The PDK used here is ASAP7 with modified .lib files: the timing, capacitance and power values were changed, while the .lef, .gds and wire RC files are unchanged. All results below are for the modified .lib, and differ from what the original PDK gives.

--- src/rtl/reflet_bus_pkg.sv ---
// Shared definitions for the Reflet two-master bus arbiter: FSM state encoding
// and the owner status codes shown on the debug port.
package reflet_bus_pkg;

   typedef enum logic [1:0] {
      IDLE = 2'd0,
      OWN0 = 2'd1,
      OWN1 = 2'd2,
      TURN = 2'd3
   } arb_state_t;

   localparam logic [1:0] OWNER_NONE = 2'b00;
   localparam logic [1:0] OWNER_M0   = 2'b01;
   localparam logic [1:0] OWNER_M1   = 2'b10;

endpackage

--- src/rtl/reflet_bus_arbiter_if.sv ---
// One Reflet master link: the master drives request/address/data/strobe and
// the arbiter answers with the enable that stalls or runs that master.
interface reflet_bus_arbiter_if #(
   parameter int wordsize = 16
);
   logic                req;
   logic [wordsize-1:0] addr;
   logic [wordsize-1:0] data_out;
   logic                write_en;
   logic                enable;

   modport master (output req, addr, data_out, write_en, input enable);
   modport slave  (input req, addr, data_out, write_en, output enable);
endinterface

--- src/rtl/reflet_bus_arbiter.sv ---
// Round-robin arbiter sharing one synchronous memory port between two Reflet
// masters, with bounded bursts and a one-cycle turnaround between owners.
module reflet_bus_arbiter
   import reflet_bus_pkg::*;
#(
   parameter int wordsize  = 16,
   parameter int max_burst = 8
) (
   input  logic                clk,
   input  logic                reset,
   reflet_bus_arbiter_if.slave m0,
   reflet_bus_arbiter_if.slave m1,
   output logic [wordsize-1:0] data_out,
   output logic [wordsize-1:0] mem_addr,
   output logic [wordsize-1:0] mem_data_out,
   output logic                mem_write_en,
   input  logic [wordsize-1:0] mem_data_in,
   output logic [1:0]          owner
);

   localparam int              CW   = $clog2(max_burst) + 1;
   localparam logic [CW-1:0]   LAST = CW'(max_burst - 1);

   arb_state_t          state, next_state;
   logic [CW-1:0]       counter, next_counter;
   logic                rr;
   logic [wordsize-1:0] hold_addr;

   // rr remembers the last owner (0 = m0, 1 = m1); in TURN it is the previous
   // owner, so the waiting master is ~rr. Counter restarts on every new grant.
   always_comb begin
      next_state   = state;
      next_counter = '0;
      case (state)
         IDLE: begin
            if (m0.req && m1.req) next_state = rr ? OWN0 : OWN1;
            else if (m0.req)      next_state = OWN0;
            else if (m1.req)      next_state = OWN1;
         end
         OWN0: begin
            if (!m0.req)                         next_state = m1.req ? TURN : IDLE;
            else if (m1.req && counter == LAST)  next_state = TURN;
            else begin
               next_state   = OWN0;
               next_counter = (counter == LAST) ? counter : counter + 1'b1;
            end
         end
         OWN1: begin
            if (!m1.req)                         next_state = m0.req ? TURN : IDLE;
            else if (m0.req && counter == LAST)  next_state = TURN;
            else begin
               next_state   = OWN1;
               next_counter = (counter == LAST) ? counter : counter + 1'b1;
            end
         end
         TURN: begin
            if (rr ? m0.req : m1.req)      next_state = rr ? OWN0 : OWN1;
            else if (rr ? m1.req : m0.req) next_state = rr ? OWN1 : OWN0;
            else                           next_state = IDLE;
         end
         default: next_state = IDLE;
      endcase
   end

   // hold_addr keeps the last owner's address so TURN/IDLE present a stable
   // address rather than whatever a stalled master happens to drive.
   always_ff @(posedge clk or posedge reset) begin
      if (reset) begin
         state     <= IDLE;
         counter   <= '0;
         rr        <= 1'b1;
         hold_addr <= '0;
      end else begin
         state   <= next_state;
         counter <= next_counter;
         if (next_state == OWN0)      rr <= 1'b0;
         else if (next_state == OWN1) rr <= 1'b1;
         if (state == OWN0)      hold_addr <= m0.addr;
         else if (state == OWN1) hold_addr <= m1.addr;
      end
   end

   // Everything below depends only on registered state, so a request can never
   // reach an enable combinationally and writes are gated to owned cycles.
   always_comb begin
      m0.enable    = 1'b0;
      m1.enable    = 1'b0;
      owner        = OWNER_NONE;
      mem_addr     = hold_addr;
      mem_data_out = '0;
      mem_write_en = 1'b0;
      case (state)
         OWN0: begin
            m0.enable    = 1'b1;
            owner        = OWNER_M0;
            mem_addr     = m0.addr;
            mem_data_out = m0.data_out;
            mem_write_en = m0.write_en;
         end
         OWN1: begin
            m1.enable    = 1'b1;
            owner        = OWNER_M1;
            mem_addr     = m1.addr;
            mem_data_out = m1.data_out;
            mem_write_en = m1.write_en;
         end
         default: ;
      endcase
   end

   assign data_out = mem_data_in;

endmodule

--- src/flat_wrapper.sv ---
// flat-port wrapper written by rule: the top's interface ports become plain ports
module reflet_bus_arbiter_flat import reflet_bus_pkg::*;
#(
   parameter int wordsize  = 16,
   parameter int max_burst = 8
)
  (clk, reset, data_out, mem_addr, mem_data_out, mem_write_en, mem_data_in, owner, m0_req, m0_addr, m0_data_out, m0_write_en, m0_enable, m1_req, m1_addr, m1_data_out, m1_write_en, m1_enable);
  reflet_bus_arbiter_if #(.wordsize(wordsize)) m0_i ();
  reflet_bus_arbiter_if #(.wordsize(wordsize)) m1_i ();
  input  logic clk;
  input  logic reset;
  output logic [wordsize-1:0] data_out;
  output logic [wordsize-1:0] mem_addr;
  output logic [wordsize-1:0] mem_data_out;
  output logic mem_write_en;
  input  logic [wordsize-1:0] mem_data_in;
  output logic [1:0] owner;
  input wire logic [$bits(m0_i.req)-1:0] m0_req;
  input wire logic [$bits(m0_i.addr)-1:0] m0_addr;
  input wire logic [$bits(m0_i.data_out)-1:0] m0_data_out;
  input wire logic [$bits(m0_i.write_en)-1:0] m0_write_en;
  output wire logic [$bits(m0_i.enable)-1:0] m0_enable;
  input wire logic [$bits(m1_i.req)-1:0] m1_req;
  input wire logic [$bits(m1_i.addr)-1:0] m1_addr;
  input wire logic [$bits(m1_i.data_out)-1:0] m1_data_out;
  input wire logic [$bits(m1_i.write_en)-1:0] m1_write_en;
  output wire logic [$bits(m1_i.enable)-1:0] m1_enable;
  assign m0_i.req = m0_req;
  assign m0_i.addr = m0_addr;
  assign m0_i.data_out = m0_data_out;
  assign m0_i.write_en = m0_write_en;
  assign m0_enable = m0_i.enable;
  assign m1_i.req = m1_req;
  assign m1_i.addr = m1_addr;
  assign m1_i.data_out = m1_data_out;
  assign m1_i.write_en = m1_write_en;
  assign m1_enable = m1_i.enable;
  reflet_bus_arbiter #(.wordsize(wordsize), .max_burst(max_burst)) u_core (.clk(clk), .reset(reset), .m0(m0_i), .m1(m1_i), .data_out(data_out), .mem_addr(mem_addr), .mem_data_out(mem_data_out), .mem_write_en(mem_write_en), .mem_data_in(mem_data_in), .owner(owner));
endmodule
--- config.mk ---
export PLATFORM = asap7
export DESIGN_NAME = reflet_bus_arbiter_flat
export DESIGN_NICKNAME = d
export VERILOG_FILES = /design/src/rtl/reflet_bus_pkg.sv /design/src/rtl/reflet_bus_arbiter_if.sv /design/src/rtl/reflet_bus_arbiter.sv /design/src/flat_wrapper.sv
export SDC_FILE = /design/constraint.sdc
export NUM_CORES = 1
export LEC_CHECK = 0
export BUFFER_PORTS_ARGS = -buffer_cell BUFx2_ASAP7_75t_R
export CAP_MARGIN = 30
export CORE_MARGIN = 0.75
export CORE_UTILIZATION = 48
export CORNER = TC
export CTS_CLUSTER_SIZE = 16
export DETAILED_ROUTE_END_ITERATION = 10
export PLACE_DENSITY_LB_ADDON = 0.15
export SYNTH_ARGS = -nofsm -noshare
export SYNTH_HDL_FRONTEND = slang
export SYNTH_SLANG_ARGS = --single-unit
export TC_NLDM_LIB_FILES = /design/modified/asap7sc7p5t_AO_RVT_TT_nldm_211120.lib /design/modified/asap7sc7p5t_INVBUF_RVT_TT_nldm_220122.lib /design/modified/asap7sc7p5t_OA_RVT_TT_nldm_211120.lib /design/modified/asap7sc7p5t_SIMPLE_RVT_TT_nldm_211120.lib /design/modified/asap7sc7p5t_SEQ_RVT_TT_nldm_220123.lib
--- constraint.sdc ---
# times in ps, capacitances in fF
create_clock -name clk -period 521 [get_ports clk]
set_input_delay 104.2 -clock clk [delete_from_list [all_inputs] [get_ports clk]]
set_output_delay 104.2 -clock clk [all_outputs]
set_load 2 [all_outputs]
--- asap7_excerpts/config.mk ---
# Some lines of asap7/config.mk
# The design's config.mk overrides what is set with ?=.
export DONT_USE_CELLS          = *x1p*_ASAP7* *xp*_ASAP7*
export DONT_USE_CELLS          += SDF* ICG*
export MIN_ROUTING_LAYER       ?= M2
export MIN_CLK_ROUTING_LAYER   ?= M4
export MAX_ROUTING_LAYER       ?= M7
--- asap7_excerpts/tech.lef ---
# Some lines of asap7/lef/asap7_tech_1x_201209.lef
LAYER M2
  TYPE ROUTING ;
  DIRECTION HORIZONTAL ;
  WIDTH 0.018 ;
  PITCH 0.045 0.036 ;
END M2
LAYER M3
  TYPE ROUTING ;
  DIRECTION VERTICAL ;
  PITCH 0.036 ;
  WIDTH 0.018 ;
END M3
LAYER M4
  TYPE ROUTING ;
  DIRECTION HORIZONTAL ;
  PITCH 0.048 ;
  WIDTH 0.024 ;
END M4
LAYER M5
  TYPE ROUTING ;
  DIRECTION VERTICAL ;
  PITCH 0.048 ;
  WIDTH 0.024 ;
END M5
LAYER M6
  TYPE ROUTING ;
  DIRECTION HORIZONTAL ;
  PITCH 0.064 ;
  WIDTH 0.032 ;
END M6
LAYER M7
  TYPE ROUTING ;
  DIRECTION VERTICAL ;
  PITCH 0.064 ;
  WIDTH 0.032 ;
  TYPE ROUTING ;
  DIRECTION VERTICAL ;
END M7
# Some lines of asap7/lef/asap7sc7p5t_28_R_1x_220121a.lef
SITE asap7sc7p5t
  CLASS CORE ;
  SIZE 0.054 BY 0.270 ;
END asap7sc7p5t
--- asap7_excerpts/setRC.tcl ---
# Some lines of asap7/setRC.tcl
# kohm/um and fF/um, for estimates until the routed wires are extracted.
set_layer_rc -layer M2 -resistance 4.62311E-02 -capacitance 1.84542E-01
set_layer_rc -layer M3 -resistance 3.63251E-02 -capacitance 1.53955E-01
set_layer_rc -layer M4 -resistance 2.03083E-02 -capacitance 1.89434E-01
set_layer_rc -layer M5 -resistance 1.93005E-02 -capacitance 1.71593E-01
set_layer_rc -layer M6 -resistance 1.18619E-02 -capacitance 1.76146E-01
set_layer_rc -layer M7 -resistance 1.25311E-02 -capacitance 1.47030E-01
set_wire_rc -signal -resistance 3.23151E-02 -capacitance 1.73323E-01
set_wire_rc -clock -resistance 5.13971E-02 -capacitance 1.44549E-01
--- asap7_excerpts/modified/cells.lib ---
/* modified .lib (not the original values) */
/* An excerpt, not the whole library; the values are the modified ones that the flow read. It holds,
   for a selection of cell families, the type with the most instances after synthesis of the first
   run. Some cells of the worst setup path after synthesis of the first run are included. Some of
   that path's arcs have their delay table, with only the index points near the path's slews and
   loads. Where several tables fit an arc's edges, the slowest sets its delay; tables that set no
   delay on this path are left out. The other tables are samples, cut to their first index points.
   All files have the units and conditions of the first. Other cells, attributes and tables are
   omitted. */
/* /design/modified/asap7sc7p5t_AO_RVT_TT_nldm_211120.lib (modified) */
library (asap7sc7p5t_AO_RVT_TT_nldm_211120) {
  delay_model : table_lookup;
  capacitive_load_unit (1,ff);
  leakage_power_unit : "1pW";
  time_unit : "1ps";
  voltage_unit : "1V";
  nom_voltage : 0.7;
  lu_table_template (delay_template_7x7_x1) {
    variable_1 : input_net_transition;
    variable_2 : total_output_net_capacitance;
  }
  power_lut_template (power_template_7x7_x1) {
    variable_1 : input_transition_time;
    variable_2 : total_output_net_capacitance;
  }
  cell (AOI21x1_ASAP7_75t_R) {
    area : 0.11664;
    leakage_power () {
      value : 143.464;
    }
    pin (Y) {
      direction : output;
      function : "(!A1 * !B) + (!A2 * !B)";
      max_capacitance : 23.04;
      timing () {
        related_pin : "B";
        timing_sense : negative_unate;
        timing_type : combinational;
        when : "(A1 * !A2)";
        cell_rise (delay_template_7x7_x1) {
          index_1 ("10, 20, 40, 80");
          index_2 ("1.44, 2.88");
          values ( \
            "21.1683, 29.393", \
            "25.8093, 33.9396", \
            "33.5409, 43.3251", \
            "43.7525, 56.934" \
          );
        }
      }
      internal_power () {
        related_pin : "B";
        when : "(!A1 * !A2)";
        rise_power (power_template_7x7_x1) {
          index_1 ("5, 10");
          index_2 ("0.36, 0.72");
          values ( \
            "0.182633, 0.185475", \
            "0.178497, 0.182031" \
          );
        }
      }
    }
    pin (A1) {
      direction : input;
      capacitance : 1.20152;
    }
    pin (A2) {
      direction : input;
      capacitance : 1.04035;
    }
    pin (B) {
      direction : input;
      capacitance : 1.22512;
    }
  }
}
/* /design/modified/asap7sc7p5t_INVBUF_RVT_TT_nldm_220122.lib (modified) */
library (asap7sc7p5t_INVBUF_RVT_TT_nldm_211120) {
  lu_table_template (delay_template_7x7_x1) {
    variable_1 : input_net_transition;
    variable_2 : total_output_net_capacitance;
  }
  power_lut_template (power_template_7x7_x1) {
    variable_1 : input_transition_time;
    variable_2 : total_output_net_capacitance;
  }
  cell (BUFx2_ASAP7_75t_R) {
    area : 0.0729;
    leakage_power () {
      value : 173.261;
    }
    pin (Y) {
      direction : output;
      function : "A";
      max_capacitance : 92.16;
      timing () {
        related_pin : "A";
        timing_sense : positive_unate;
        timing_type : combinational;
        cell_fall (delay_template_7x7_x1) {
          index_1 ("10, 20");
          index_2 ("5.76, 11.52, 23.04");
          values ( \
            "28.2032, 37.7851, 56.4659", \
            "31.6953, 41.3782, 60.0498" \
          );
        }
      }
      internal_power () {
        related_pin : "A";
        rise_power (power_template_7x7_x1) {
          index_1 ("5, 10");
          index_2 ("1.44, 2.88, 5.76");
          values ( \
            "0.161627, 0.169357, 0.176336", \
            "0.158238, 0.165325, 0.173229" \
          );
        }
      }
    }
    pin (A) {
      direction : input;
      capacitance : 0.507565;
    }
  }
  cell (BUFx3_ASAP7_75t_R) {
    area : 0.08748;
    pin (Y) {
      direction : output;
      function : "A";
      max_capacitance : 92.16;
      timing () {
        related_pin : "A";
        timing_sense : positive_unate;
        timing_type : combinational;
        cell_fall (delay_template_7x7_x1) {
          index_1 ("10, 20, 40");
          index_2 ("5.76, 11.52, 23.04");
          values ( \
            "24.0804, 30.6862, 43.2567", \
            "27.6931, 34.1313, 46.6902", \
            "34.0737, 40.7041, 53.1446" \
          );
        }
      }
    }
    pin (A) {
      direction : input;
      capacitance : 0.59811;
    }
  }
  cell (INVx1_ASAP7_75t_R) {
    area : 0.04374;
    leakage_power () {
      value : 48.0893;
    }
    pin (Y) {
      direction : output;
      function : "!A";
      max_capacitance : 46.08;
      timing () {
        related_pin : "A";
        timing_sense : negative_unate;
        timing_type : combinational;
        cell_rise (delay_template_7x7_x1) {
          index_1 ("5, 10");
          index_2 ("0.72, 1.44, 2.88");
          values ( \
            "10.7752, 15.3524, 24.2978", \
            "13.571, 18.1208, 27.0081" \
          );
        }
      }
    }
    pin (A) {
      direction : input;
      capacitance : 0.68812;
    }
  }
}
/* /design/modified/asap7sc7p5t_OA_RVT_TT_nldm_211120.lib (modified) */
library (asap7sc7p5t_OA_RVT_TT_nldm_211120) {
  lu_table_template (delay_template_7x7_x1) {
    variable_1 : input_net_transition;
    variable_2 : total_output_net_capacitance;
  }
  cell (OA211x2_ASAP7_75t_R) {
    area : 0.11664;
    leakage_power () {
      value : 152.108;
    }
    pin (Y) {
      direction : output;
      function : "(A1 * B * C) + (A2 * B * C)";
      max_capacitance : 92.16;
      timing () {
        related_pin : "A2";
        timing_sense : positive_unate;
        timing_type : combinational;
        cell_fall (delay_template_7x7_x1) {
          index_1 ("10, 20");
          index_2 ("1.44, 2.88");
          values ( \
            "38.1489, 42.7409", \
            "41.5205, 46.1073" \
          );
        }
      }
    }
    pin (A1) {
      direction : input;
      capacitance : 0.58571;
    }
    pin (A2) {
      direction : input;
      capacitance : 0.62029;
    }
    pin (B) {
      direction : input;
      capacitance : 0.472574;
    }
    pin (C) {
      direction : input;
      capacitance : 0.485345;
    }
  }
}
/* /design/modified/asap7sc7p5t_SIMPLE_RVT_TT_nldm_211120.lib (modified) */
library (asap7sc7p5t_SIMPLE_RVT_TT_nldm_211120) {
  lu_table_template (delay_template_7x7_x1) {
    variable_1 : input_net_transition;
    variable_2 : total_output_net_capacitance;
  }
  cell (AND4x1_ASAP7_75t_R) {
    area : 0.10206;
    leakage_power () {
      value : 79.2299;
    }
    pin (Y) {
      direction : output;
      function : "(A * B * C * D)";
      max_capacitance : 46.08;
      timing () {
        related_pin : "A";
        timing_sense : positive_unate;
        timing_type : combinational;
        cell_rise (delay_template_7x7_x1) {
          index_1 ("5, 10, 20");
          index_2 ("0.72, 1.44");
          values ( \
            "24.5671, 28.415", \
            "25.62, 29.5009", \
            "28.0576, 31.9015" \
          );
        }
      }
    }
    pin (A) {
      direction : input;
      capacitance : 0.600566;
    }
    pin (B) {
      direction : input;
      capacitance : 0.558046;
    }
    pin (C) {
      direction : input;
      capacitance : 0.554797;
    }
    pin (D) {
      direction : input;
      capacitance : 0.573457;
    }
  }
  cell (NAND2x1_ASAP7_75t_R) {
    area : 0.08748;
    leakage_power () {
      value : 108.57;
    }
    pin (Y) {
      direction : output;
      function : "(!A) + (!B)";
      max_capacitance : 46.08;
      timing () {
        related_pin : "A";
        timing_sense : negative_unate;
        timing_type : combinational;
        cell_rise (delay_template_7x7_x1) {
          index_1 ("5, 10");
          index_2 ("0.72, 1.44");
          values ( \
            "15.9807, 20.5456", \
            "18.6225, 23.3372" \
          );
        }
      }
    }
    pin (A) {
      direction : input;
      capacitance : 0.871361;
    }
    pin (B) {
      direction : input;
      capacitance : 0.871491;
    }
  }
  cell (NOR2x1_ASAP7_75t_R) {
    area : 0.08748;
    leakage_power () {
      value : 65.6502;
    }
    pin (Y) {
      direction : output;
      function : "(!A * !B)";
      max_capacitance : 46.08;
      timing () {
        related_pin : "A";
        timing_sense : negative_unate;
        timing_type : combinational;
        cell_rise (delay_template_7x7_x1) {
          index_1 ("5, 10");
          index_2 ("0.72, 1.44");
          values ( \
            "8.83134, 11.501", \
            "10.2621, 12.9529" \
          );
        }
      }
    }
    pin (A) {
      direction : input;
      capacitance : 0.831129;
    }
    pin (B) {
      direction : input;
      capacitance : 0.844259;
    }
  }
  cell (OR4x1_ASAP7_75t_R) {
    area : 0.10206;
    leakage_power () {
      value : 120.805;
    }
    pin (Y) {
      direction : output;
      function : "(A) + (B) + (C) + (D)";
      max_capacitance : 46.08;
      timing () {
        related_pin : "A";
        timing_sense : positive_unate;
        timing_type : combinational;
        cell_rise (delay_template_7x7_x1) {
          index_1 ("5, 10");
          index_2 ("0.72, 1.44, 2.88");
          values ( \
            "14.3063, 17.5559, 23.7283", \
            "16.1029, 19.3372, 25.5153" \
          );
        }
      }
    }
    pin (A) {
      direction : input;
      capacitance : 0.51271;
    }
    pin (B) {
      direction : input;
      capacitance : 0.474595;
    }
    pin (C) {
      direction : input;
      capacitance : 0.471088;
    }
    pin (D) {
      direction : input;
      capacitance : 0.48782;
    }
  }
  cell (TIEHIx1_ASAP7_75t_R) {
    area : 0.04374;
    leakage_power () {
      value : 0.885601;
    }
    pin (H) {
      direction : output;
      function : "1";
    }
  }
  cell (XOR2x2_ASAP7_75t_R) {
    area : 0.16038;
    leakage_power () {
      value : 244.081;
    }
    pin (Y) {
      direction : output;
      function : "(A * !B) + (!A * B)";
      max_capacitance : 92.16;
      timing () {
        related_pin : "A";
        timing_sense : positive_unate;
        timing_type : combinational;
        when : "!B";
        cell_rise (delay_template_7x7_x1) {
          index_1 ("5, 10");
          index_2 ("1.44, 2.88, 5.76");
          values ( \
            "23.0693, 26.9818, 33.6871", \
            "24.2774, 28.1872, 34.8924" \
          );
        }
      }
    }
    pin (A) {
      direction : input;
      capacitance : 1.01292;
    }
    pin (B) {
      direction : input;
      capacitance : 1.06923;
    }
  }
}
/* /design/modified/asap7sc7p5t_SEQ_RVT_TT_nldm_220123.lib (modified) */
library (asap7sc7p5t_SEQ_RVT_TT_nldm_220123) {
  lu_table_template (delay_template_7x7) {
    variable_1 : input_net_transition;
    variable_2 : total_output_net_capacitance;
  }
  power_lut_template (passive_power_template_7x1) {
    variable_1 : input_transition_time;
  }
  cell (DFFASRHQNx1_ASAP7_75t_R) {
    area : 0.37908;
    leakage_power () {
      value : 467.459;
    }
    pin (QN) {
      direction : output;
      function : "IQN";
      max_capacitance : 46.08;
      timing () {
        related_pin : "CLK";
        timing_sense : non_unate;
        timing_type : rising_edge;
        cell_fall (delay_template_7x7) {
          index_1 ("5, 10, 20");
          index_2 ("0.72, 1.44");
          values ( \
            "66.9649, 74.4102", \
            "69.1556, 76.6181", \
            "73.4531, 80.9176" \
          );
        }
      }
    }
    pin (CLK) {
      direction : input;
      capacitance : 0.430496;
      internal_power () {
        when : "(!D * !RESETN * !SETN * !QN)";
        rise_power (passive_power_template_7x1) {
          index_1 ("5, 10, 20");
          values ( \
            "0.275024, 0.272031, 0.267005" \
          );
        }
      }
    }
    pin (D) {
      direction : input;
      capacitance : 0.522361;
    }
    pin (RESETN) {
      direction : input;
      capacitance : 0.688005;
    }
    pin (SETN) {
      direction : input;
      capacitance : 1.00389;
    }
    ff (IQN,IQNN) {
      clear : "!SETN";
      clocked_on : "CLK";
      next_state : "!D";
      preset : "!RESETN";
    }
  }
}
The following results are with the modified .lib, not the original.
# After elaboration in Yosys (flattened, before gate mapping)
# Cells that the tools add are included.
# totals
ff_bits,23
latch_bits,0
ramBits,0
romBits,0
in_bits,86
out_inout_bits,53
elab_cells,49
n_memories,0
# op_classes
n_addsub,1
mul,0
div,0
order_cmp,0
n_eq_ne,6
n_shift,0
muxes,32
n_bitwise,0
n_reduce_logical,6
# op_table
cell,n
one-hot mux 16 bit (2 select lines),2
two-way mux 16 bit,2
two-way mux 2 bit,12
two-way mux 4 bit,5
one-hot mux 2 bit (4 select lines),1
one-hot mux 4 bit (2 select lines),1
two-way mux 1 bit,7
equality test 2 bit (second input constant),3
adder 4 x 1 -> 4 bit (second input constant),1
equality test 2 x 1 -> 1 bit (second input constant),2
equality test 4 x 3 -> 1 bit (second input constant),1
one-hot mux 2 bit (2 select lines),1
nonzero test 2 bit,2
logical AND 1 bit,3
logical NOT 2 bit,1
one-hot mux 1 bit (2 select lines),1

# Logic depth before layout (Yosys ltp)
# Gate-level depths: netlist of the first run.
# logic_depth
depth_word,8
depth_mapped,6
ltp_nobuf,4

# Worst setup path after synthesis of the first run
# Ideal clock, no wire load.
# synth_path
path_kind,register to output
startpoint,register u_core.state[0]
endpoint,output mem_addr[3]
arrival_ps,232.7
t_required_ps,416.8
setup_slack_ps,184.1
stages_incl_launch_ff,6
path_buffers,3
cell_sequence,DFFASRHQNx1 -> BUFx3 -> BUFx2 -> BUFx3 -> OA211x2 -> AOI21x1
# synth_via
elab_chain_len,2
elab_cells_between_ends,3
cone_classes,2 x eq/ne; 1 x mux
# synth_lines
item,line,rtl
from (decl),reflet_bus_arbiter.sv:24,"arb_state_t state, next_state;"
from (signal assigned),reflet_bus_arbiter.sv:74,state <= next_state;
equality test 2 bit / equality test 2 x 1 -> 1 bit (equally long branches),reflet_bus_arbiter.sv:92,case (state)
one-hot mux 16 bit (2 select lines) (*),reflet_bus_arbiter.sv:92,
to (decl),flat_wrapper.sv:13,output logic [wordsize-1:0] mem_addr;
# Every way passes the cells marked *; elsewhere a longest branch is shown, timed or not.

# Worst setup path after layout of the first run
# layout_path
startpoint,register u_core.state[1]
endpoint,output mem_addr[1]
# The elaborated chain is that of the path after synthesis.

# Use of the excerpt's cells after synthesis of the first run
# synth_cells_by_type
cell,n,total_area_um2
BUFx2,30,2.187
AOI21x1,26,3.033
DFFASRHQNx1,23,8.719
NOR2x1,18,1.575
OA211x2,15,1.750
NAND2x1,14,1.225
INVx1,6,0.262
BUFx3,3,0.262
AND4x1,2,0.204
OR4x1,2,0.204
XOR2x2,1,0.160
TIEHIx1,1,0.044
types not in the excerpt (13),64,7.203
all cells,205,26.827

# Slew, load and delay along the worst setup path after synthesis of the first run
# Ideal clock, no wire load.
# synth_launch
path_kind,register to output
launch_clk_at_ps,0.0
# synth_path_arcs
cell,arc,edges,input_slew_ps,fanout,output_load_fF,cell_delay_ps
DFFASRHQNx1,CLK -> QN,rise -> fall,0.0,1,0.60,63.5
BUFx3,A -> Y,fall -> fall,25.7,9,6.12,29.9
BUFx2,A -> Y,fall -> fall,18.4,10,7.57,34.2
BUFx3,A -> Y,fall -> fall,29.3,10,6.11,31.1
OA211x2,A2 -> Y,fall -> fall,18.4,2,2.45,44.2
AOI21x1,B -> Y,fall -> rise,22.1,1,2.00,29.8
# synth_path_end
arrival_ps,232.7
t_required_ps,416.8
setup_slack_ps,184.1

The following results are with the modified .lib, not the original.
==> metrics.md, run 1 <==
| Metric | Value |
|---|---|
| Crit path time final | 461 ps |
| Placed cells | 356 |
| Fin. max-slew vios | 0 |
| Static leakage | 28.3 nW |
| ANT cells | 0 |
| Gpl congestion | 0.553 |
| Vias per cell | 6.67 |
| Cts repair resizes | 0 |
| Via count | 2401 |
| Post-synthesis xor/xnor area fraction | 0.00598 |
| RSZ-0062 raised after global routing | no |
| All-Layer GR Usage | 0.0926 |
| Cts bufs inserted | 3 |
| Top Usage Layer GRT | M2 |
| Syn_area_per_cell | 0.131 µm² |
| M4 global-route usage | 0.0331 |
| Die Y | 8.98 µm |
| Residual DRC count | 0 |
| TritonCTS clock tree | done |
| Die area | 80.6 µm² |
| Crit-path cells | BUFx3 > XOR2x2 > NOR2x1 > AO221x1 > BUFx2 |
| Fin Setup TNS | 0 ps |
| Fmax | 2170 MHz |
| Combinational family with the most area after synthesis | compound AO/OA/AOI/OAI gates |
| Avg WL per Cell | 1.68 µm |
| Post-CTS Hold Buffers | 0 |
| Share of cells above drive strength 1 | 0.454 |
| Net count, final | 393 |
| Post-DRT Antenna Nets | 0 |
| Endpoints failing setup | 0 |
| Starting density of the core | 0.494 |
| Peak supply drop | 2.01 mV |
| Post-Route WL | 606 µm |
| Flop2flop setup slack | 191 ps |
| # fillers | 334 |
| Post-route insts no fill | 360 |
| Root Buffer | BUFx2 |
| Critical Path RT | 417 ps |
| CP peak stage delay | 90 ps |
| Final period util | 0.886 |
| Kind of critical path | reg2out |
| First-pass GRT wire length | 954 µm |
| P per Cell Area | 9940 nW/µm² |
| Worst setup SP type | register |
| Synth warn | 1 |
| Cells after Synth | 205 |
| Adder-cell share of the synthesized area | 0 |
| Post-layout utilization of the core | 0.644 |
| Core Region | 54.3 µm² |
| Library cells used by synthesis | 25 |
| Site Rows | 27 |
| # IOs | 139 |
| Final hold violations | 0 |
| M3 usage | 0.176 |
| Die X | 8.98 µm |
| Post-synthesis compound-gate area fraction | 0.412 |
| Worst slew margin | 0.584 |
| Largest net degree at the start of global routing | 37 |
| Worst min path class | in2async |
| Vias in the first global route | 2313 |
| Post-Synthesis Cell Area | 26.8 µm² |
| Setup Skew | 5.56 ps |
| Outcome | complete, no violations |
| Post-CTS setup repair buffer count | 0 |
| Grt ovf | 0 |
| Slew @ Worst Pin | 133 ps |
| CTS H-tree lvls | 1 |
| Worst EP arrival | 357 ps |
| Total of flip-flops plus latches after synthesis | 23 |
| DR iter-0 viols | 45 |
| Worst-path cell with the longest stage delay | DFFASRHQNx1 |
| Initial DRT Pass Iterations | 4 |
| Sink Count | 23 |
| Seq/Total Area, Yosys | 0.325 |
| Simple-Gate Fraction of Synth Area | 0.139 |
| Crit Path Max Fanout | 31 |
| Clock-pin slew on the worst setup and hold paths | 38 ps |
| Area Overhead vs Synth | 30.4% |
| Critical Path End Type | primary output |
| Clock Path Buffers | 2 |
| Total power | 0.000348 W |
| Hpwl dp | 487 µm |
| MaxCap Viol Count | 0 |
| Grt M2 use | 0.186 |
| PortBufs | 106 |
| Clk Latency, worst-skew pair | 47 ps |
[layout make-up]
type	count	area, µm²	share of cell area
multi-input combinational	138	14.9	0.427
sequential	23	8.72	0.249
timing repair buffer	110	8.08	0.231
tap	54	1.57	0.0450
tie	23	1.01	0.0288
inverter	8	0.379	0.0108
clock buffer	4	0.292	0.00833
[routing by layer]
metal,part of all wire,up-vias,wire length (µm)
M1,-,910,-
M2,0.31,1201,190
M3,0.46,174,281
M4,0.083,110,50
M5,0.14,6,82
M6,0.0017,0,1
M7,0,-,0
[per-stage QoR]
stage               area (µm²)  setup WS (ps)  hold slack [ps]
floorplan                 27.8            184             94.8
global placement          34.7            127             98.4
detailed placement        34.7            123             98.4
CTS                       35.0           62.6             70.3
global route              35.0           48.9             71.3
finish                    35.0           59.5             72.0
[synthesized netlist by cell type]
master | instances | area share
BUFx2 | 30 | 0.082
AOI21x1 | 26 | 0.11
DFFASRHQNx1 | 23 | 0.33
AO22x1 | 21 | 0.10
AO21x1 | 19 | 0.062
NOR2x1 | 18 | 0.059
OA211x2 | 15 | 0.065
NAND2x1 | 14 | 0.046
AO221x1 | 8 | 0.043
INVx1 | 6 | 0.0098
BUFx3 | 3 | 0.0098
OA21x2 | 3 | 0.011
AND2x2 | 2 | 0.0065
AND3x1 | 2 | 0.0065
AND4x1 | 2 | 0.0076
BUFx6f | 2 | 0.011
INVx2 | 2 | 0.0043
OR4x1 | 2 | 0.0076
AO32x1 | 1 | 0.0043
OA22x2 | 1 | 0.0054
OAI21x1 | 1 | 0.0043
OR2x2 | 1 | 0.0033
OR3x1 | 1 | 0.0033
TIEHIx1 | 1 | 0.0016
XOR2x2 | 1 | 0.0060
[sequential cells by signal, summed over array words and instances, names as in the netlist]
register	cells
u_core.rr	1
u_core.state	2
u_core.counter	4
u_core.hold_addr	16
[final timing paths]
check | start | to | cells past startpoint
worst max-delay path | u_core.state[1] | mem_addr[1] | 5
worst min-delay path | reset | u_core.hold_addr[2] | 2
worst max register to register | u_core.state[1] | u_core.state[1] | 4
worst min register to register | u_core.hold_addr[0] | u_core.hold_addr[0] | 2
max in group asynchronous | reset | u_core.rr | 3
min in group clk | m0_addr[2] | u_core.hold_addr[2] | 2
[cells in the final DEF (no fill, tap or decap)]
cell | netlist | layout
XOR2x2 | 1 | 1
TIEHIx1 | 1 | 23
AO221x1 | 8 | 8
OR2x2 | 1 | 1
AND2x2 | 2 | 2
AOI21x1 | 26 | 26
INVx2 | 2 | 2
AND4x1 | 2 | 2
OA211x2 | 15 | 15
NOR2x1 | 18 | 18
BUFx2 | 30 | 110
INVx1 | 6 | 6
DFFASRHQNx1 | 23 | 23
OA21x2 | 3 | 3
OA22x2 | 1 | 1
NAND2x1 | 14 | 14
OR3x1 | 1 | 1
AND3x1 | 2 | 2
AO22x1 | 21 | 21
AO21x1 | 19 | 19
OAI21x1 | 1 | 1
OR4x1 | 2 | 2
AO32x1 | 1 | 1
BUFx3 | 3 | 4
[worst max-delay path: cells and delay by family, from the launching register on]
| kind | cells | cell delay (ps) |
|---|---|---|
| compound gates | 1 | 46 |
| xor+xnor | 1 | 60 |
| buf+inv | 2 | 84 |
| flops | 1 | 90 |
| simple gates | 1 | 15 |
[cell families after synthesis]
| group | after synthesis |
|---|---|
| AO/OA/AOI/OAI | 95 |
| XOR/XNOR | 1 |
| buffers and inverters | 43 |
| flip-flops | 23 |
| other | 1 |
| AND/OR/NAND/NOR | 42 |
[report_power, final]
part	switching, W	internal [W]	total, W	leakage (nW)
registers	0.0000148	0.0000852	0.000100	6.57
clock network	0.0000147	0.00000731	0.0000220	0.347
logic	0.000135	0.0000904	0.000226	21.4
total	0.000165	0.000183	0.000348	28.3
Power figures use the tool's default switching activity.
==> inputs of run 2 (changes only) <==
--- a/config.mk
+++ b/config.mk
@@ -8,7 +8,7 @@
 export BUFFER_PORTS_ARGS = -buffer_cell BUFx2_ASAP7_75t_R
 export CAP_MARGIN = 30
 export CORE_MARGIN = 0.75
-export CORE_UTILIZATION = 48
+export CORE_UTILIZATION = 44
 export CORNER = TC
 export CTS_CLUSTER_SIZE = 16
 export DETAILED_ROUTE_END_ITERATION = 10
==> constraint.sdc (replaced) <==
# times in ps, capacitances in fF
create_clock -name clk -period 490 [get_ports clk]
set_input_delay 73.5 -clock clk [delete_from_list [all_inputs] [get_ports clk]]
set_output_delay 73.5 -clock clk [all_outputs]
set_load 2 [all_outputs]
The following results are with the modified .lib, not the original.
==> run 2 against run 1 <==
First-iteration DRC count increased by 80%. Sequential share of layout area decreased by 0.28 points. Sequential cell count unchanged. Combinational power increased by 6%. Die area increased by 7.6%. Final cell count increased by 0.83%. Clock power increased by 60%. Wire length decreased by 7.3%. Critical path type unchanged.
==> metrics.md, run 2 (same netlist as run 1, synthesis figures left out) <==
| Metric | Value |
|---|---|
| Outcome | complete, no violations (unchanged) |
| Cts bufs inserted | 3 (unchanged) |
| All-Layer GR Usage | 0.0790 (was 0.0926) |
| RSZ-0062 raised after global routing | no (unchanged) |
| Setup Skew | 4.69 ps (was 5.56 ps) |
| WHS | 39.3 ps (was 72.0 ps) |
| Worst R2R Start | u_core.state[1] (unchanged) |
| Crit Path Max Fanout | 31 (unchanged) |
| Peak supply drop | 2.80 mV (was 2.01 mV) |
| Die Y | 9.31 µm (was 8.98 µm) |
| Setup ws final | 60.9 ps (was 59.5 ps) |
| Biggest register | u_core.hold_addr (unchanged) |
| Commonest non-fill, non-tap cell in the layout | BUFx2 (unchanged) |
| Final period util | 0.876 |
| Die X | 9.31 µm (was 8.98 µm) |
| FF-to-FF End | u_core.state[0] (was u_core.state[1]) |
| Top Registers | u_core.hold_addr x16, u_core.counter x4, u_core.state x2 (unchanged) |
| Worst slew margin | 0.621 (was 0.584) |
| MaxCap Viol Count | 0 (unchanged) |
| DP Worst Slack | 122 ps (was 123 ps) |
| CP delay by family, top | flip-flops (unchanged) |
| Post-DRT Antenna Nets | 0 (unchanged) |
| Starting density of the core | 0.456 (was 0.494) |
| Worst setup SP type | register (unchanged) |
| DR iter-0 viols | 81 (was 45) |
| First-pass GRT wire length | 935 µm (was 954 µm) |
| Root Buffer | BUFx2 (unchanged) |
| Slew @ Worst Pin | 121 ps (was 133 ps) |
| Register area | 8.72 µm² (unchanged) |
| Fmax | 2330 MHz |
| Commonest cells after routing, fill and taps aside | BUFx2 (109), AOI21x1 (26), DFFASRHQNx1 (23), TIEHIx1 (23), AO22x1 (21) (was BUFx2 (110), AOI21x1 (26), DFFASRHQNx1 (23), TIEHIx1 (23), AO22x1 (21)) |
| Clk Latency, worst-skew pair | 48 ps (was 47 ps) |
| Crit path time final | 429 ps |
| Worst min path class | in2async (unchanged) |
| Endpoints failing setup | 0 (unchanged) |
| Sink Count | 23 (unchanged) |
| CP Buf/Inv Count | 2 (unchanged) |
| Avg WL per Cell | 1.55 µm (was 1.68 µm) |
| Vias in the first global route | 2258 (was 2313) |
| CP peak stage delay | 92 ps (was 90 ps) |
| Flop2flop setup slack | 153 ps (was 191 ps) |
| Site Rows | 28 (was 27) |
| Kind of critical path | reg2out (unchanged) |
| Post-CTS setup repair buffer count | 0 (unchanged) |
| Worst EP arrival | 356 ps (was 357 ps) |
| Area Overhead vs Synth | 31.9% (was 30.4%) |
| PortBufs | 106 (unchanged) |
| CTS H-tree lvls | 1 (unchanged) |
| P per Cell Area | 10800 nW/µm² (was 9940 nW/µm²) |
| Clock Path Buffers | 2 (unchanged) |
| # fillers | 357 (was 334) |
| Core Region | 58.8 µm² (was 54.3 µm²) |
| Static leakage | 29.0 nW (was 28.3 nW) |
| Flip-flop count of the largest register after layout | 16 (unchanged) |
| Post-layout utilization of the core | 0.602 (was 0.644) |
| Final hold violations | 0 (unchanged) |
| Critical Path RT | 417 ps (about the same) |
| Worst-path cell with the longest stage delay | DFFASRHQNx1 (unchanged) |
| Total placed instance area | 34.8 µm² (was 34.7 µm²) |
| Multi-input logic area | 14.9 µm² (unchanged) |
| Fin area | 35.4 µm² (was 35.0 µm²) |
| Net count, final | 394 (was 393) |
| Post-Route WL | 562 µm (was 606 µm) |
| # IOs | 139 (unchanged) |
| Share of cells above drive strength 1 | 0.456 (was 0.454) |
| Fin Setup TNS | 0 ps (unchanged) |
| Initial DRT Pass Iterations | 3 (was 4) |
| Cts repair resizes | 0 (unchanged) |
| ANT cells | 0 (unchanged) |
| TritonCTS clock tree | done (unchanged) |
| Critical Path End Type | primary output (unchanged) |
| R2R depth | 4 (unchanged) |
| Residual DRC count | 0 (unchanged) |
| Crit-path cells | BUFx3 > AND2x2 > AO221x1 > BUFx2 (was BUFx3 > XOR2x2 > NOR2x1 > AO221x1 > BUFx2) |
| Largest net degree at the start of global routing | 33 (was 37) |
| Gpl congestion | 0.533 (was 0.553) |
| Clock-pin slew on the worst setup and hold paths | 37 ps (was 38 ps) |
| Hpwl dp | 448 µm (was 487 µm) |
| Via count | 2344 (was 2401) |
| Grt ovf | 0 (unchanged) |
| Post-CTS Hold Buffers | 0 (unchanged) |
| Vias per cell | 6.46 (was 6.67) |
| Die area | 86.6 µm² (was 80.6 µm²) |
| Fin. max-slew vios | 0 (unchanged) |
run 2: power by group:
group | total [W] | switching, W | internal (W)
combinational | 0.000240 | 0.000143 | 0.0000970
sequential | 0.000106 | 0.0000155 | 0.0000905
clock | 0.0000352 | 0.0000166 | 0.0000187
run 2: layout make-up:
type | instances | share of cell area
Tie cell | 23 | 0.0284
Clock buffer | 4 | 0.0152
Tap cell | 56 | 0.0461
Multi-Input combinational cell | 138 | 0.422
Sequential cell | 23 | 0.246
Timing Repair Buffer | 111 | 0.231
Inverter | 8 | 0.0107
run 2: through the flow:
stage | power, W | std cells
after global routing | 0.000400 | 363
final | 0.000381 | 363
after detailed placement | 0.000350 | 359
after global placement | 0.000348 | 359
after floorplan | 0.000300 | 227
after CTS | 0.000384 | 363
run 2: worst max path at each step:
stage                          from              end  slack [ps]  depth (start not counted)
floorplan           u_core.state[0]      mem_addr[3]         184                          5
global placement    u_core.state[1]      mem_addr[2]         124                          4
detailed placement  u_core.state[1]  mem_data_out[1]         122                          4
CTS                 u_core.state[1]      mem_addr[1]          59                          4
global route        u_core.state[1]      mem_addr[1]          46                          4
finish              u_core.state[1]      mem_addr[2]          61                          4
run 2: per-layer routing:
layer  GRT usage  share of wire  wire (µm)  vias to the layer above
M1             -              -          -                      912
M2         0.166           0.34        189                     1163
M3         0.152           0.46        258                      163
M4        0.0239          0.094         53                      102
M5        0.0452           0.11         60                        4
M6       0.00154              0          0                        0
M7             0              0          0                        -
run 2: worst min-delay path: cells and delay by family:
family,cells,cell delay (ps)
buf+inv,3,62
==> inputs of run 3 (changes only) <==
--- a/config.mk
+++ b/config.mk
@@ -7,8 +7,10 @@
 export LEC_CHECK = 0
 export BUFFER_PORTS_ARGS = -buffer_cell BUFx2_ASAP7_75t_R
 export CAP_MARGIN = 30
+export CELL_PAD_IN_SITES_DETAIL_PLACEMENT = 0
+export CELL_PAD_IN_SITES_GLOBAL_PLACEMENT = 1
 export CORE_MARGIN = 0.75
-export CORE_UTILIZATION = 44
+export CORE_UTILIZATION = 32
 export CORNER = TC
 export CTS_CLUSTER_SIZE = 16
 export DETAILED_ROUTE_END_ITERATION = 10
The following results are with the modified .lib, not the original.
==> run 3 against run 2 <==
Sequential cell count stayed put. First-iteration DRC count is 7.4% higher. Critical path depth is 1 higher. Utilization is 17 points lower. Worst hold slack better by 1.2 ps. Non-clock buffer count stayed put. Worst setup slack better by 0.15 ps. Register-to-register slack better by 18 ps. Final cell count is 2.8% higher. Design area is 0.12% higher. Sequential share of layout area hardly changed. Die area is 31% higher. Critical path type unchanged.
==> metrics.md, run 3 (same netlist as run 1, synthesis figures left out) <==
| Metric | Value |
|---|---|
| Gpl congestion | 0.519 (was 0.533) |
| Hpwl dp | 479 µm (was 448 µm) |
| Area Overhead vs Synth | 32.1% (was 31.9%) |
| Cts repair resizes | 0 (unchanged) |
| ANT cells | 0 (unchanged) |
| Fmax | 2330 MHz (about the same) |
| Worst min path class | in2async (unchanged) |
| Critical Path End Type | primary output (unchanged) |
| RSZ-0062 raised after global routing | no (unchanged) |
| Sink Count | 23 (unchanged) |
| Die Y | 10.7 µm (was 9.31 µm) |
| Cts bufs inserted | 3 (unchanged) |
| First-pass GRT wire length | 968 µm (was 935 µm) |
| Die X | 10.7 µm (was 9.31 µm) |
| Worst EP arrival | 355 ps (was 356 ps) |
| Slew @ Worst Pin | 135 ps (was 121 ps) |
| Net count, final | 394 (unchanged) |
| Largest net degree at the start of global routing | 41 (was 33) |
| Initial DRT Pass Iterations | 3 (unchanged) |
| Via count | 2357 (was 2344) |
| Outcome | complete, no violations (unchanged) |
| All-Layer GR Usage | 0.0656 (was 0.0790) |
| # IOs | 139 (unchanged) |
| Kind of critical path | reg2out (unchanged) |
| PortBufs | 106 (unchanged) |
| Root Buffer | BUFx2 (unchanged) |
| Worst setup SP type | register (unchanged) |
| Setup Skew | 3.75 ps (was 4.69 ps) |
| Residual DRC count | 0 (unchanged) |
| P per Cell Area | 10500 nW/µm² (was 10800 nW/µm²) |
| Clk Latency, worst-skew pair | 47 ps (was 48 ps) |
| Post-CTS setup repair buffer count | 0 (unchanged) |
| Commonest non-fill, non-tap cell in the layout | BUFx2 (unchanged) |
| Vias per cell | 6.32 (was 6.46) |
| Register area | 8.72 µm² (unchanged) |
| Core Region | 81.3 µm² (was 58.8 µm²) |
| Clock-pin slew on the worst setup and hold paths | 37 ps (about the same) |
| TritonCTS clock tree | done (unchanged) |
| Crit path time final | 429 ps (about the same) |
| Grt ovf | 0 (unchanged) |
| Starting density of the core | 0.330 (was 0.456) |
| Post-Route WL | 619 µm (was 562 µm) |
| DRT M2 WL | 221 µm (was 189 µm) |
| Peak supply drop | 1.75 mV (was 2.80 mV) |
| Clock Path Buffers | 2 (unchanged) |
| Commonest cells after routing, fill and taps aside | BUFx2 (110), AOI21x1 (26), DFFASRHQNx1 (23), TIEHIx1 (23), AO22x1 (21) (was BUFx2 (109), AOI21x1 (26), DFFASRHQNx1 (23), TIEHIx1 (23), AO22x1 (21)) |
| M3 wire length | 271 µm (was 258 µm) |
| DR iter-0 viols | 87 (was 81) |
| Fin. max-slew vios | 0 (unchanged) |
| Critical Path RT | 417 ps (about the same) |
| Flip-flop count of the largest register after layout | 16 (unchanged) |
| Post-CTS Hold Buffers | 0 (unchanged) |
| Biggest register | u_core.hold_addr (unchanged) |
| Site Rows | 33 (was 28) |
| Final hold violations | 0 (unchanged) |
| Crit Path Max Fanout | 30 (was 31) |
| Post-DRT Antenna Nets | 0 (unchanged) |
| Fin area | 35.4 µm² (about the same) |
| Final period util | 0.875 (was 0.876) |
| Multi-input logic area | 14.9 µm² (unchanged) |
| Endpoints failing setup | 0 (unchanged) |
| Top Registers | u_core.hold_addr x16, u_core.counter x4, u_core.state x2 (unchanged) |
| Total placed instance area | 35.1 µm² (was 34.8 µm²) |
| Static leakage | 28.4 nW (was 29.0 nW) |
| Fin Setup TNS | 0 ps (unchanged) |
| Die area | 114 µm² (was 86.6 µm²) |
| Avg WL per Cell | 1.66 µm (was 1.55 µm) |
| Routed wl M4 | 41 µm (was 53 µm) |
| # fillers | 485 (was 357) |
| MaxCap Viol Count | 0 (unchanged) |
| Vias in the first global route | 2285 (was 2258) |
| CTS H-tree lvls | 1 (unchanged) |
| Worst slew margin | 0.578 (was 0.621) |
| Share of cells above drive strength 1 | 0.456 (unchanged) |
[run 3: cell count changes in the layout (fill, tap and decap cells not counted)]
cell | before | now
BUFx16f | 1 | 0
BUFx2 | 109 | 110
[run 3: metrics by stage]
step	cells	util	total power, W	worst slack (ps)	hold slack, ps
final	373	0.436	0.000371	61.0	40.5
after global routing	373	0.436	0.000390	44.6	41.9
after CTS	373	0.436	0.000375	59.5	40.5
after detailed placement	369	0.432	0.000352	124	97.3
after global placement	369	0.432	0.000352	125	97.7
after floorplan	227	-	0.000300	184	85.1
[run 3: worst max-delay path, cell delays in order, from the launching register on]
cell and delay [ps]:
DFFASRHQNx1 96, BUFx3 67, XOR2x2 58, NOR2x1 14, AO221x1 45, BUFx2 24
[run 3: layout make-up]
| class | count | share of cell area |
|---|---|---|
| clock buffer | 4 | 0.00823 |
| inverter | 8 | 0.0107 |
| multi-input combinational | 138 | 0.422 |
| sequential | 23 | 0.246 |
| tap | 66 | 0.0543 |
| tie | 23 | 0.0284 |
| timing repair buffer | 111 | 0.230 |
[run 3: worst paths after layout]
kind	endpoint	cells past startpoint	startpoint	slack, ps
max	mem_addr[0]	5	u_core.state[1]	61
min	u_core.hold_addr[5]	2	reset	41
max reg2reg	u_core.state[0]	5	u_core.state[1]	172
min reg2reg	u_core.hold_addr[0]	2	u_core.hold_addr[0]	97
max in group asynchronous	u_core.rr	3	reset	337
min in group clk	u_core.hold_addr[2]	2	m0_addr[2]	49
[run 3: layer usage]
layer / vias to the layer above / track usage
M1: 912 / -
M2: 1193 / 0.142
M3: 139 / 0.118
M4: 109 / 0.0256
M5: 4 / 0.0391
M6: 0 / 0.00117
M7: - / 0
[run 3: report_power, final]
group | internal [W] | switching [W] | total (W)
registers | 0.0000905 | 0.0000155 | 0.000106
clock network | 0.00000778 | 0.0000162 | 0.0000239
logic | 0.0000970 | 0.000144 | 0.000241
total | 0.000195 | 0.000175 | 0.000371
